===== src/rtl/sha256_pkg.sv =====
// sha256_pkg: hash-core register map, command values and
// loader state encoding shared by the message-loader slice.
package sha256_pkg;

  localparam logic [6:0] W_MEM_BASE  = 7'd0;
  localparam logic [6:0] W_MEM_LAST  = W_MEM_BASE + 7'd63;
  localparam logic [6:0] WHO_AM_I    = 7'd64;
  localparam logic [6:0] STATUS      = 7'd65;
  localparam logic [6:0] DIGEST_BASE = 7'd70;
  localparam logic [6:0] DIGEST_LAST = DIGEST_BASE + 7'd31;

  localparam logic [7:0] START_CMD = 8'h01;
  localparam logic [7:0] PAD_MARK  = 8'h80;

  typedef enum logic [2:0] {
    ST_IDLE,
    ST_LOAD,
    ST_DRAIN,
    ST_PAD,
    ST_START,
    ST_WAIT,
    ST_READ
  } loader_state_t;

  // Message byte k lands at the top of W_MEM, walking down.
  function automatic logic [6:0] w_addr(logic [5:0] k);
    return W_MEM_LAST - {1'b0, k};
  endfunction

  // Digest byte j is read from the top of the digest window.
  function automatic logic [6:0] d_addr(logic [4:0] j);
    return DIGEST_LAST - {2'b0, j};
  endfunction

endpackage


===== src/rtl/sha256_msg_loader_if.sv =====
// sha256_msg_loader_if: message stream in, hash-core bus,
// digest stream out. master = loader side, slave = environment.
interface sha256_msg_loader_if;

  logic [7:0] i_s_data;
  logic       i_s_valid;
  logic       i_s_last;
  logic       o_s_ready;

  logic [6:0] o_h_addr;
  logic [7:0] o_h_data;
  logic       o_h_we;
  logic       i_h_irq;
  logic [7:0] i_h_rdata;

  logic [7:0] o_m_data;
  logic       o_m_valid;
  logic       o_m_last;
  logic       i_m_ready;

  modport master (
    input  i_s_data, i_s_valid, i_s_last,
    output o_s_ready,
    output o_h_addr, o_h_data, o_h_we,
    input  i_h_irq, i_h_rdata,
    output o_m_data, o_m_valid, o_m_last,
    input  i_m_ready
  );

  modport slave (
    output i_s_data, i_s_valid, i_s_last,
    input  o_s_ready,
    input  o_h_addr, o_h_data, o_h_we,
    output i_h_irq, i_h_rdata,
    input  o_m_data, o_m_valid, o_m_last,
    output i_m_ready
  );

endinterface


===== src/rtl/sha256_msg_loader.sv =====
// sha256_msg_loader: loads a <=55-byte message into a SHA-256 core,
// pads it, starts the core, waits for irq and streams the digest.
// Ports: i_clk, i_rst (async, high), bus (master), o_err, o_busy.
module sha256_msg_loader
  import sha256_pkg::*;
#(
  parameter int IRQ_TIMEOUT = 1023
) (
  input  logic                i_clk,
  input  logic                i_rst,
  sha256_msg_loader_if.master bus,
  output logic                o_err,
  output logic                o_busy
);

  localparam int MAX_MSG_BYTES = 55;
  localparam int WCW = $clog2(IRQ_TIMEOUT + 1);
  localparam logic [5:0] N_MAX = 6'(MAX_MSG_BYTES);
  localparam logic [WCW-1:0] W_END = WCW'(IRQ_TIMEOUT - 1);

  loader_state_t  st;
  logic [5:0]     n;
  logic [5:0]     p;
  logic [4:0]     j;
  logic [WCW-1:0] wcnt;

  logic        s_rdy;
  logic        s_acc;
  logic        m_acc;
  logic        fits;
  logic        to_hit;
  logic [15:0] bit_len;

  assign s_rdy = (st == ST_IDLE) | (st == ST_LOAD)
               | (st == ST_DRAIN);
  // Gated by reset so nothing is written while i_rst is high.
  assign s_acc = s_rdy & bus.i_s_valid & ~i_rst;
  assign m_acc = (st == ST_READ) & bus.i_m_ready;
  // Byte k=n being accepted still fits if n+1 <= 55.
  assign fits = n < N_MAX;
  assign to_hit = wcnt == W_END;
  assign bit_len = {7'd0, n, 3'd0};
  assign o_busy = st != ST_IDLE;

  always_ff @(posedge i_clk or posedge i_rst) begin
    if (i_rst) begin
      st   <= ST_IDLE;
      n    <= '0;
      p    <= '0;
      j    <= '0;
      wcnt <= '0;
    end else begin
      unique case (st)
        ST_IDLE, ST_LOAD: begin
          if (s_acc) begin
            n <= n + 6'd1;
            p <= n + 6'd1;
            if (bus.i_s_last && !fits) begin
              st <= ST_IDLE;
              n  <= '0;
              p  <= '0;
            end else if (bus.i_s_last) begin
              st <= ST_PAD;
            end else if (n == N_MAX) begin
              st <= ST_DRAIN;
            end else begin
              st <= ST_LOAD;
            end
          end
        end
        ST_DRAIN: begin
          if (s_acc && bus.i_s_last) begin
            st <= ST_IDLE;
            n  <= '0;
            p  <= '0;
          end
        end
        ST_PAD: begin
          if (p == 6'd63) st <= ST_START;
          else p <= p + 6'd1;
        end
        ST_START: begin
          st   <= ST_WAIT;
          wcnt <= '0;
          n    <= '0;
          p    <= '0;
        end
        ST_WAIT: begin
          if (bus.i_h_irq) begin
            st   <= ST_READ;
            j    <= '0;
            wcnt <= '0;
          end else if (to_hit) begin
            st   <= ST_IDLE;
            wcnt <= '0;
          end else begin
            wcnt <= wcnt + WCW'(1);
          end
        end
        ST_READ: begin
          if (m_acc) begin
            j <= j + 5'd1;
            if (j == 5'd31) st <= ST_IDLE;
          end
        end
        default: st <= ST_IDLE;
      endcase
    end
  end

  always_comb begin
    bus.o_s_ready = s_rdy;
    bus.o_h_we    = 1'b0;
    bus.o_h_addr  = WHO_AM_I;
    bus.o_h_data  = '0;
    bus.o_m_data  = '0;
    bus.o_m_valid = 1'b0;
    bus.o_m_last  = 1'b0;
    o_err         = 1'b0;
    unique case (st)
      ST_IDLE, ST_LOAD: begin
        if (s_acc) begin
          bus.o_h_we   = 1'b1;
          bus.o_h_addr = w_addr(n);
          bus.o_h_data = bus.i_s_data;
          o_err        = bus.i_s_last & ~fits;
        end
      end
      ST_DRAIN: begin
        o_err = s_acc & bus.i_s_last;
      end
      ST_PAD: begin
        bus.o_h_we   = 1'b1;
        bus.o_h_addr = w_addr(p);
        unique case (1'b1)
          (p == n):     bus.o_h_data = PAD_MARK;
          (p == 6'd62): bus.o_h_data = bit_len[15:8];
          (p == 6'd63): bus.o_h_data = bit_len[7:0];
          default:      bus.o_h_data = 8'h00;
        endcase
      end
      ST_START: begin
        bus.o_h_we   = 1'b1;
        bus.o_h_addr = STATUS;
        bus.o_h_data = START_CMD;
      end
      ST_WAIT: begin
        o_err = ~bus.i_h_irq & to_hit;
      end
      ST_READ: begin
        bus.o_h_addr  = d_addr(j);
        bus.o_m_data  = bus.i_h_rdata;
        bus.o_m_valid = 1'b1;
        bus.o_m_last  = j == 5'd31;
      end
      default: ;
    endcase
  end

endmodule


===== src/flat_wrapper.sv =====
// flat-port wrapper written by rule: the top's interface ports become plain ports
module sha256_msg_loader_flat import sha256_pkg::*;
#(
  parameter int IRQ_TIMEOUT = 1023
)
  (i_clk, i_rst, o_err, o_busy, bus_i_s_data, bus_i_s_valid, bus_i_s_last, bus_o_s_ready, bus_o_h_addr, bus_o_h_data, bus_o_h_we, bus_i_h_irq, bus_i_h_rdata, bus_o_m_data, bus_o_m_valid, bus_o_m_last, bus_i_m_ready);
  sha256_msg_loader_if bus_i ();
  input  logic i_clk;
  input  logic i_rst;
  output logic o_err;
  output logic o_busy;
  input wire logic [$bits(bus_i.i_s_data)-1:0] bus_i_s_data;
  input wire logic [$bits(bus_i.i_s_valid)-1:0] bus_i_s_valid;
  input wire logic [$bits(bus_i.i_s_last)-1:0] bus_i_s_last;
  output wire logic [$bits(bus_i.o_s_ready)-1:0] bus_o_s_ready;
  output wire logic [$bits(bus_i.o_h_addr)-1:0] bus_o_h_addr;
  output wire logic [$bits(bus_i.o_h_data)-1:0] bus_o_h_data;
  output wire logic [$bits(bus_i.o_h_we)-1:0] bus_o_h_we;
  input wire logic [$bits(bus_i.i_h_irq)-1:0] bus_i_h_irq;
  input wire logic [$bits(bus_i.i_h_rdata)-1:0] bus_i_h_rdata;
  output wire logic [$bits(bus_i.o_m_data)-1:0] bus_o_m_data;
  output wire logic [$bits(bus_i.o_m_valid)-1:0] bus_o_m_valid;
  output wire logic [$bits(bus_i.o_m_last)-1:0] bus_o_m_last;
  input wire logic [$bits(bus_i.i_m_ready)-1:0] bus_i_m_ready;
  assign bus_i.i_s_data = bus_i_s_data;
  assign bus_i.i_s_valid = bus_i_s_valid;
  assign bus_i.i_s_last = bus_i_s_last;
  assign bus_o_s_ready = bus_i.o_s_ready;
  assign bus_o_h_addr = bus_i.o_h_addr;
  assign bus_o_h_data = bus_i.o_h_data;
  assign bus_o_h_we = bus_i.o_h_we;
  assign bus_i.i_h_irq = bus_i_h_irq;
  assign bus_i.i_h_rdata = bus_i_h_rdata;
  assign bus_o_m_data = bus_i.o_m_data;
  assign bus_o_m_valid = bus_i.o_m_valid;
  assign bus_o_m_last = bus_i.o_m_last;
  assign bus_i.i_m_ready = bus_i_m_ready;
  sha256_msg_loader #(.IRQ_TIMEOUT(IRQ_TIMEOUT)) u_core (.i_clk(i_clk), .i_rst(i_rst), .bus(bus_i), .o_err(o_err), .o_busy(o_busy));
endmodule

===== config.mk =====
export PLATFORM = ihp-sg13g2
export DESIGN_NAME = sha256_msg_loader_flat
export DESIGN_NICKNAME = d
export VERILOG_FILES = /design/src/rtl/sha256_pkg.sv /design/src/rtl/sha256_msg_loader_if.sv /design/src/rtl/sha256_msg_loader.sv /design/src/flat_wrapper.sv
export SDC_FILE = /design/constraint.sdc
export NUM_CORES = 1
export LEC_CHECK = 0
export BUFFER_PORTS_ARGS = -buffer_cell sg13g2_buf_2
export CAP_MARGIN = 20
export CORE_MARGIN = 20
export CORE_UTILIZATION = 57
export CTS_CLUSTER_DIAMETER = 40
export DETAILED_ROUTE_END_ITERATION = 10
export PLACE_DENSITY_LB_ADDON = 0.1
export SETUP_SLACK_MARGIN = 0.1
export SLEW_MARGIN = 20
export SYNTH_ARGS = -nofsm -noshare
export SYNTH_HDL_FRONTEND = slang
export SYNTH_SLANG_ARGS = --single-unit

===== constraint.sdc =====
create_clock -name i_clk -period 1.4 [get_ports i_clk]
set_input_delay 0.21 -clock i_clk [delete_from_list [all_inputs] [get_ports i_clk]]
set_output_delay 0.21 -clock i_clk [all_outputs]
set_load 0.005 [all_outputs]

==> results of run 1 <==
[sequential cells by signal (all words and copies together), names as in the netlist]
signal and cells:
u_core.wcnt 10, u_core.n 6, u_core.p 6, u_core.j 5, u_core.st 3
[metal layers]
metal   up-vias  GRT usage (%)  wire length, µm
Metal1     1339              -                -
Metal4        5         0.3005              325
Metal2     1187          19.62             4739
Metal5        -              0               44
Metal3       79          14.84             4870
[cell usage after synthesis (2+ instances only)]
cell       n
and4_1     4
mux2_1     2
buf_8      3
nand2b_1  10
xnor2_1   11
a22oi_1   15
nor4_2     2
nor2_1    30
nor4_1     6
buf_2      5
nand3_1   12
buf_4      2
inv_1     20
a221oi_1   3
nor3_1    13
nand4_1    6
nor2b_1    5
nor2b_2    2
and3_1     5
or2_1      5
dfrbpq_1  30
and2_1    15
xor2_1     8
o21ai_1   35
a21o_1    11
buf_1      8
a21oi_1   10
nand2_1   23
or4_1      3
[power by group through the flow]
stage	logic, mW	clock network, mW	registers, mW
2_1_floorplan	0.854	0	1.50
3_3_place_gp	1.18	0	1.57
3_5_place_dp	1.19	0	1.58
4_1_cts	1.27	0.461	1.59
5_1_grt	1.51	0.493	1.61
6_report	1.39	0.452	1.60
[logic make-up (layout without fill, tap and decap cells)]
| family | count (synthesis) | after routing | synth area share [%] |
|---|---|---|---|
| DFF | 30 | 30 | 34.65 |
| buffers and inverters | 39 | 153 | 7.529 |
| AOI/OAI and AO/OA | 75 | 75 | 18.12 |
| xor gates and xnor gates | 19 | 19 | 6.502 |
| muxes | 2 | 2 | 0.8555 |
| and+or+nand+nor | 147 | 147 | 32.34 |
[metrics by stage]
| stage | cell area [µm²] | utilization, % | worst slack [ns] | hold slack, ns | total power, mW |
|---|---|---|---|---|---|
| 2_1_floorplan | 4242 | - | 0.3401 | 0.2983 | 2.355 |
| 3_3_place_gp | 4803 | 67.22 | 0.1531 | 0.3193 | 2.752 |
| 3_5_place_dp | 4803 | 67.22 | 0.1268 | 0.3217 | 2.769 |
| 6_report | 5327 | 74.56 | 0.05372 | 0.1915 | 3.438 |
| 4_1_cts | 5142 | 71.97 | 0.08063 | 0.1835 | 3.324 |
| 5_1_grt | 5327 | 74.56 | 0.005537 | 0.1798 | 3.612 |
[how the worst max path moves through the flow]
stage,start,end,slack (ns),cells after the start
2_1_floorplan,u_core.p[2],bus_o_h_data[7],0.34,5
3_3_place_gp,u_core.st[1],bus_o_h_data[0],0.15,6
3_5_place_dp,i_rst,bus_o_h_data[0],0.13,7
4_1_cts,u_core.p[2],bus_o_h_data[7],0.08,7
5_1_grt,u_core.st[1],bus_o_h_data[0],0.006,6
6_report,u_core.st[1],bus_o_h_data[0],0.05,6
[cell type report]
cell class              count  area share [%]
flip-flops and latches     30           28.07
repair buffers            121           20.20
clock inverters             2          0.2044
multi-input cells         243           46.83
clock buffers               9           2.452
inverters                  21           2.248
[repair_timing]
action | CTS | global route
setup buffers | 13 | 16
endpoints found under the setup margin | 23 | 29
pin swaps | 8 | 9
resized for setup | 27 | 17
[critical path: cells and delay by family (launching register included)]
kind / cells / cell delay, ns
compound gates: 1 / 0.10
buf+inv: 3 / 0.31
flops: 1 / 0.24
simple gates: 2 / 0.26
==> results.tsv, run 1 <==
stage	metric	value	unit
place	dpl.hpwl	7.547	mm
timing	setup_viol	0	
synth	synth_top_area_share	34.65	%
cts	ctsHoldBuffers	0	
cts	cts_buffers	9	
place	dp_cells	386	
synth	yosysUniqueCellTypes	37	
hold_path	hold_depth	3	
flow_run	maxCapViolations	0	
cells_and_area	instances_no_fill	426	
setup_path	crit_top_cell	buf_2	
cells_and_area	nFillCells	347	
place	portBuffers	50	
setup_path	cp_slowest_cell	dfrbpq_2	
pwr	p_leak	144.0	nW
setup_path	start_kind	flop	
pwr	pwr-share-seq	46.4	%
cells_and_area	multi_input_area	2495	µm²
hold_path	min_from	bus_i_m_ready	
pwr	switching_share	31.96	%
die	core	7145	µm²
global_route	grt_pass1_wl	15.34	mm
die	die_area	15940	µm²
pwr	power.switching	1.099	mW
detailed_routing	drt-total-wl	9.979	mm
setup_path	rr_endpoint	u_core.wcnt[7]	
synth	synth-seq-cells	30	
pwr	irDropWorstVdd	4.449	mV
synth	seq_area_frac_synth	34.65	%
run_status	status	complete, no violations	
timing	fmax	742.8	MHz
cts	path_clk_slew	0.04	ns
synth	postSynthCellCount	312	
cells_and_area	seq_area	1495	µm²
detailed_routing	via_per_inst	6.127	
hold_path	hold_path_end	u_core.j[4]	
cells_and_area	antenna-diode-count	0	
synth	avgSynthCellArea	13.60	µm²
timing	drv_fanout	0	
synth	synth.area.top_cells	dfrbpq_1 (35%), o21ai_1 (7.5%), nor2_1 (5.1%), nand2_1 (3.9%), a22oi_1 (3.8%)	
timing	timing.final.crit_share	96.16	%
setup_path	cp_data_arrival_time	1.14	ns
timing	finalCriticalPeriod	1.346	ns
detailed_routing	firstDrtPassIters	4	
pwr	clkPwrFrac	13.2	%
cts	clk_path_buf_depth	2	
die	num_io_pins	51	
global_route	antenna_found_initial	0	
pwr	powerDensity	645.3	nW/µm²
cells_and_area	final_cell_mix	buf_2 (61), buf_1 (53), o21ai_1 (35), nor2_1 (27), inv_1 (22)	
setup_path	cp.required	1.19	ns
detailed_routing	drt-initial-drc-count	165	
die	die_y	126.3	µm
cts	clock_latency	0.23	ns
cts	cts_sinks	30	
global_route	grt_max_degree	9	
die	die_w	126.3	µm
die	initial_core_util	59.37	%
synth	syn-num-nets	334	
setup_path	ff2ff_setup_slack	0.12	ns
cells_and_area	area_growth	25.58	%
pwr	power.internal	2.339	mW
detailed_routing	route.detailed.drc	0	
timing	rsz0062_at_grt	true	
cts	h-tree-depth	3	
setup_path	critical_path.max_fanout	7	
detailed_routing	wl_per_cell	23.42	µm
synth	netlist_area	4242	µm²
global_route	grt_overflow	0	
global_route	grt_usage	8.540	%
global_route	grt_pass1_vias	2491	
hold_path	hp-class	primary input to flop	
timing	finalHoldViolCount	0	
setup_path	worstRegToRegCells	6	
setup_path	end_kind	output port	
detailed_routing	route.vias.total	2610	
timing	relSlewSlack	88.74	%
cells_and_area	nNetsFinal	448	
detailed_routing	ant_nets	0	
timing	slew_violations	0	
cells_and_area	final_common_cell	buf_2	
pwr	p_comb_share	40.4	%
place	gp_congestion	0.5866	
setup_path	max_stage_delay	0.24	ns
die	rows	22	
setup_path	crit_type	flop to output port	
timing	tns	0	ns
setup_path	regToRegStartpoint	u_core.st[1]	
cts	tritoncts	built	
synth	synth_warnings	1	
timing	fin_skew	0.006547	ns
cts	root_buffer	buf_4	
synth	synth_ff_type	dfrbpq_1	
setup_path	crit_chain	buf_8 > nand3b_1 > buf_2 > or2_1 > o21ai_1 > buf_2	
timing	worstMarginPinSlew	0.2822	ns
synth	post-synth-top-area-cell	dfrbpq_1	
cells_and_area	layout-drive-gt1-share	26.29	%
die	tap_cells	0	
Note: power is estimated with default switching activity, not from simulation.
==> run 2, diff against run 1 <==
Settings changed: CORE_MARGIN 20 to 25.
==> run 2 against run 1 <==
Effect of this change:
- total power increased by 4.0%
- clock skew increased by 0.0030 ns
- global-route usage decreased by 0.99 points
- critical path type unchanged
- critical endpoint is now bus_o_h_data[5]
==> results.tsv, run 2 (same netlist as run 1, synthesis figures left out) <==
stage	metric	value	unit
run_status	status	complete, no violations	
detailed_routing	firstDrtPassIters	5	
detailed_routing	wl_metal2	4.915	mm
place	place_area	4770	µm²
hold_path	hp-class	primary input to flop	
pwr	powerDensity	657.2	nW/µm²
setup_path	crit_type	flop to output port	
setup_path	crit_top_cell	buf_2	
die	core	7105	µm²
die	die_area	18570	µm²
cells_and_area	antenna-diode-count	0	
timing	finalCriticalPeriod	1.330	ns
detailed_routing	route.detailed.drc	0	
global_route	grt_overflow	0	
timing	rsz0062_at_grt	true	
hold_path	hold_path_end	u_core.j[4]	
timing	fin_skew	0.009514	ns
cells_and_area	regMostFlops	u_core.wcnt	
die	initial_core_util	59.70	%
detailed_routing	ant_nets	0	
detailed_routing	wl_per_cell	24.95	µm
global_route	grt_max_degree	9	
timing	fmax	751.9	MHz
place	portBuffers	50	
cts	path_clk_slew	0.04	ns
setup_path	cp_data_arrival_time	1.12	ns
cts	clk_path_buf_depth	2	
setup_path	end_kind	output port	
setup_path	path_buf_inv	3	
timing	finalHoldViolCount	0	
global_route	grt_pass1_vias	2561	
detailed_routing	drt-initial-drc-count	284	
cells_and_area	largest_reg_flops	10	
die	rows	22	
timing	setup_viol	0	
timing	drv_fanout	0	
hold_path	min_from	bus_i_m_ready	
detailed_routing	via_per_inst	6.356	
cts	cts_buffers	9	
global_route	antenna_found_initial	0	
detailed_routing	wl_metal3	5.324	mm
detailed_routing	drt-total-wl	10.73	mm
cts	clock_latency	0.23	ns
die	die_w	136.3	µm
cts	ctsHoldBuffers	0	
cts	tritoncts	built	
cts	cts_sinks	30	
hold_path	hold_depth	3	
timing	relSlewSlack	87.43	%
cells_and_area	final_common_cell	buf_2	
cells_and_area	final_cell_mix	buf_2 (63), buf_1 (52), o21ai_1 (35), nor2_1 (26), inv_1 (22)	
setup_path	cp-startpoint	u_core.p[5]	
setup_path	max_stage_delay	0.21	ns
place	dpl.hpwl	7.664	mm
setup_path	ff2ff_setup_slack	0.15	ns
setup_path	rr_endpoint	u_core.p[4]	
pwr	finalPower	3.575	mW
timing	timing.final.crit_share	94.99	%
global_route	grt_usage	7.552	%
die	tap_cells	0	
cells_and_area	area_growth	28.23	%
cells_and_area	nNetsFinal	452	
detailed_routing	route.vias.total	2733	
global_route	grt_pass1_wl	15.77	mm
cells_and_area	final_area	5440	µm²
setup_path	critical_path.max_fanout	5	
setup_path	cpLargestDelayFamily	simple AND/OR/NAND/NOR gates	
timing	worstMarginPinSlew	0.3152	ns
cells_and_area	layout-drive-gt1-share	27.67	%
place	gp_congestion	0.5760	
pwr	irDropWorstVdd	5.856	mV
setup_path	start_kind	flop	
setup_path	crit_chain	and4_1 > nand2b_1 > nor2_2 > buf_2 > a22oi_1 > inv_1 > buf_2	
cells_and_area	top_regs	u_core.wcnt: 10 flops, u_core.n: 6 flops, u_core.p: 6 flops	
setup_path	worstRegToRegCells	8	
cts	h-tree-depth	3	
timing	slew_violations	0	
setup_path	regToRegStartpoint	u_core.st[1]	
detailed_routing	dr_wl_metal4	465	µm
setup_path	cp_slowest_cell	dfrbpq_2	
cts	root_buffer	buf_4	
pwr	p_leak	140.7	nW
die	num_io_pins	51	
flow_run	maxCapViolations	0	
setup_path	cp.required	1.19	ns
die	die_y	136.3	µm
run 2: cell types whose count changed in the layout (fill, tap and decap cells not counted), moves of 2 or more:
cell,change
nor3_1,-2
buf_8,+4
buf_2,+2
nor3_2,+2
run 2: per-stage QoR:
step                setup slack (ns)  setup TNS (ns)  hold slack, ns  util, %  std cells
finish                       0.07007               0          0.1994    76.56        430
global route                -0.01820        -0.08892          0.1927    76.56        430
CTS                          0.08133               0          0.1956    72.09        407
detailed placement            0.1275               0          0.3297    67.13        382
global placement              0.1378               0          0.3206    67.13        382
floorplan                     0.3401               0          0.2983        -        312
run 2: what timing repair did:
action                     CTS  global route
setup endpoints to repair   25            25
gates cloned                 0             0
gates resized for setup     29            26
setup buffers               14            23
pin swaps                    4             9
run 2: final cells by class:
type | instances | area, µm²
clock buffer | 9 | 130.6
inverter | 21 | 119.8
fill | 321 | 1666
sequential | 30 | 1493
clock inverter | 2 | 10.89
multi-input combinational | 243 | 2518
timing repair buffer | 125 | 1167
run 2: where the power goes:
| group | total [mW] | internal [mW] | switching [mW] |
|---|---|---|---|
| sequential | 1.58 | 1.43 | 0.150 |
| combinational | 1.54 | 0.752 | 0.783 |
| clock | 0.464 | 0.239 | 0.225 |
| total | 3.58 | 2.42 | 1.16 |
run 2: worst min-delay path: stages:
cell and delay, ns:
buf_2 0.08, nand3_1 0.04, o21ai_1 0.05
run 2: worst max-delay path by stage:
stage / end / slack (ns) / cells past startpoint
after global routing: bus_o_h_addr[5] / -0.02 / 7
after detailed placement: u_core.p[0] / 0.13 / 7
after CTS: bus_o_h_data[7] / 0.08 / 7
final: bus_o_h_data[5] / 0.07 / 7
after floorplan: bus_o_h_data[7] / 0.34 / 5
after global placement: u_core.p[4] / 0.14 / 7
run 2: per-layer routing:
metal   track usage, %  part of all wire, %  vias up
Metal3           13.48                   50      115
Metal2           17.10                   46     1262
Metal5               0                 0.21        -
Metal1               -                    -     1351
Metal4               0                  4.3        5
==> run 3, diff against run 2 <==
Settings changed: CTS_CLUSTER_DIAMETER 40 to 200, GPL_TIMING_DRIVEN set to 0.
==> run 3 against run 2 <==
Effect of this change:
- the flow now finishes with violations (setup timing)
- total power increased by 27%
- clock power up 9.9%
- worst setup slack got worse by 0.20 ns
- sequential power is essentially flat
- hold slack better by 0.020 ns
- sequential share of layout area down 4.5 points
- cell area rose by 19%
- global-route usage increased by 1.5 points
- count of clock-buffer cells in the layout unchanged
- clock skew about the same
- final cell count grew 13%
- flip-flop and latch count unchanged
- critical path type unchanged
- critical endpoint is now o_err
- largest cell class unchanged
==> results.tsv, run 3 (same netlist as run 1, synthesis figures left out) <==
stage	metric	value	unit
run_status	status	finished with violations	
run_status	violations	setup timing	
global_route	grt_usage	9.018	%
detailed_routing	wl_per_cell	34.72	µm
cts	path_clk_slew	0.05	ns
timing	finalHoldWorstSlack	0.2195	ns
timing	fin_skew	0.009855	ns
setup_path	crit_type	flop to output port	
global_route	grt.busiest_layer	Metal2	
cts	cts_sinks	30	
detailed_routing	drt-initial-drc-count	557	
place	portBuffers	50	
pwr	p_leak	119.1	nW
global_route	antenna_found_initial	0	
cells_and_area	multi_input_area	2544	µm²
cells_and_area	antenna-diode-count	0	
global_route	global_route.usage.metal3	14.75	%
global_route	grt_max_degree	9	
setup_path	cp.required	1.19	ns
timing	drv_fanout	0	
timing	timing.final.crit_share	109.1	%
timing	relSlewSlack	86.39	%
cts	clk_path_buf_depth	2	
global_route	metal2_usage	21.92	%
setup_path	cp_slowest_cell	dfrbpq_1	
setup_path	regToRegStartpoint	u_core.n[2]	
timing	slew_violations	0	
cts	root_buffer	buf_4	
setup_path	worstRegToRegCells	17	
flow_run	maxCapViolations	0	
setup_path	start_kind	flop	
pwr	powerDensity	702.5	nW/µm²
cts	tritoncts	built	
cells_and_area	final_cell_mix	buf_1 (74), buf_2 (70), o21ai_1 (35), nor2_1 (25), buf_8 (24)	
place	gp_congestion	0.5717	
timing	setup_slack	-0.1280	ns
cells_and_area	final_area	6483	µm²
timing	fmax	654.4	MHz
global_route	grt_use_metal4	0.2534	%
setup_path	end_kind	output port	
die	core	7105	µm²
hold_path	hold_depth	3	
cells_and_area	instances_no_fill	485	
cells_and_area	largest_reg_flops	10	
detailed_routing	drt-total-wl	16.84	mm
place	post-place-ws	-0.2620	ns
pwr	irDropWorstVdd	6.496	mV
cells_and_area	nFillCells	176	
setup_path	critical_path.max_fanout	2	
timing	setup_viol	20	
cts	ctsHoldBuffers	0	
global_route	grt_overflow	0	
timing	finalHoldViolCount	0	
hold_path	min_from	bus_i_m_ready	
cells_and_area	final_common_cell	buf_1	
detailed_routing	route.vias.total	3487	
die	die_area	18570	µm²
timing	tns	-1.214	ns
pwr	power.internal	2.964	mW
pwr	p_comb_share	54.7	%
place	dpl.hpwl	8.028	mm
global_route	grt_pass1_wl	18.50	mm
place	dp_cells	385	
detailed_routing	via_per_inst	7.190	
die	num_io_pins	51	
detailed_routing	firstDrtPassIters	5	
cts	cts_buffers	9	
place	place_area	4863	µm²
setup_path	ff2ff_setup_slack	-0.11	ns
pwr	clkPwrFrac	11.2	%
setup_path	crit_chain	buf_2 > buf_8 > and3_1 > buf_8 > buf_16 > nor2_2 > nor3_2 > o21ai_1 > o21ai_1 > buf_2	
cells_and_area	regMostFlops	u_core.wcnt	
pwr	finalPower	4.554	mW
die	initial_core_util	59.70	%
die	tap_cells	0	
cells_and_area	layout-drive-gt1-share	31.55	%
die	die_w	136.3	µm
pwr	power.switching	1.590	mW
setup_path	cp-startpoint	u_core.n[1]	
detailed_routing	ant_nets	0	
timing	finalCriticalPeriod	1.528	ns
detailed_routing	route.detailed.drc	0	
hold_path	hp-class	primary input to flop	
die	die_y	136.3	µm
setup_path	cp_data_arrival_time	1.32	ns
cells_and_area	seq_area	1486	µm²
pwr	switching_share	34.92	%
timing	rsz0062_at_grt	true	
global_route	grt_pass1_vias	2705	
setup_path	max_stage_delay	0.19	ns
timing	worstMarginPinSlew	0.3412	ns
pwr	pwr-share-seq	34.1	%
cts	clock_latency	0.23	ns
cts	h-tree-depth	3	
cells_and_area	final_util	91.24	%
cells_and_area	top_regs	u_core.wcnt: 10 flops, u_core.n: 6 flops, u_core.p: 6 flops	
cells_and_area	area_growth	52.82	%
cells_and_area	nNetsFinal	507	
die	rows	22	
## run 3: cell types whose count changed in the layout (fill, tap and decap cells not counted), sizes merged
cell / previous run / this run
buf: 134 / 189
## run 3: critical path, delay by kind of cell (launching register included)
| kind | cells | cell delay, ns |
|---|---|---|
| compound gates | 2 | 0.19 |
| buf+inv | 5 | 0.43 |
| flops | 1 | 0.19 |
| simple gates | 3 | 0.27 |
## run 3: timing repair
| action | 4_1_cts | 5_1_grt |
|---|---|---|
| setup endpoints to repair | 44 | 49 |
| cloned | 0 | 0 |
| setup buffers | 47 | 42 |
| pin swaps | 32 | 29 |
| endpoints found under the hold margin | 0 | 0 |
| gates resized for setup | 80 | 38 |
## run 3: power by group through the flow
stage / combinational, mW / sequential, mW / clock [mW]
global placement: 1.21 / 1.53 / 0
floorplan: 0.854 / 1.50 / 0
CTS: 1.87 / 1.53 / 0.465
detailed placement: 1.27 / 1.53 / 0
finish: 2.49 / 1.55 / 0.510
global route: 2.61 / 1.57 / 0.533
## run 3: area by class of cell
| cell class | instances | share of cell area [%] |
|---|---|---|
| clock inverter | 2 | 0.1679 |
| timing repair buffer | 162 | 29.47 |
| buffer | 18 | 4.310 |
| multi-input combinational | 243 | 39.24 |
| clock buffer | 9 | 2.015 |
| inverter | 21 | 1.875 |
| sequential | 30 | 22.92 |
## run 3: worst paths after layout
path,end
worst max register to register,u_core.n[2]
worst min register to register,u_core.p[1]
min in group asynchronous,u_core.n[2]
worst max-delay path,o_err
worst min-delay path,u_core.j[4]
max in group asynchronous,u_core.wcnt[6]
## run 3: layer usage
| layer | share of wire (%) | wire length, µm |
|---|---|---|
| Metal3 | 41 | 6891 |
| Metal2 | 41 | 6898 |
| Metal5 | 1.3 | 227 |
| Metal4 | 17 | 2823 |
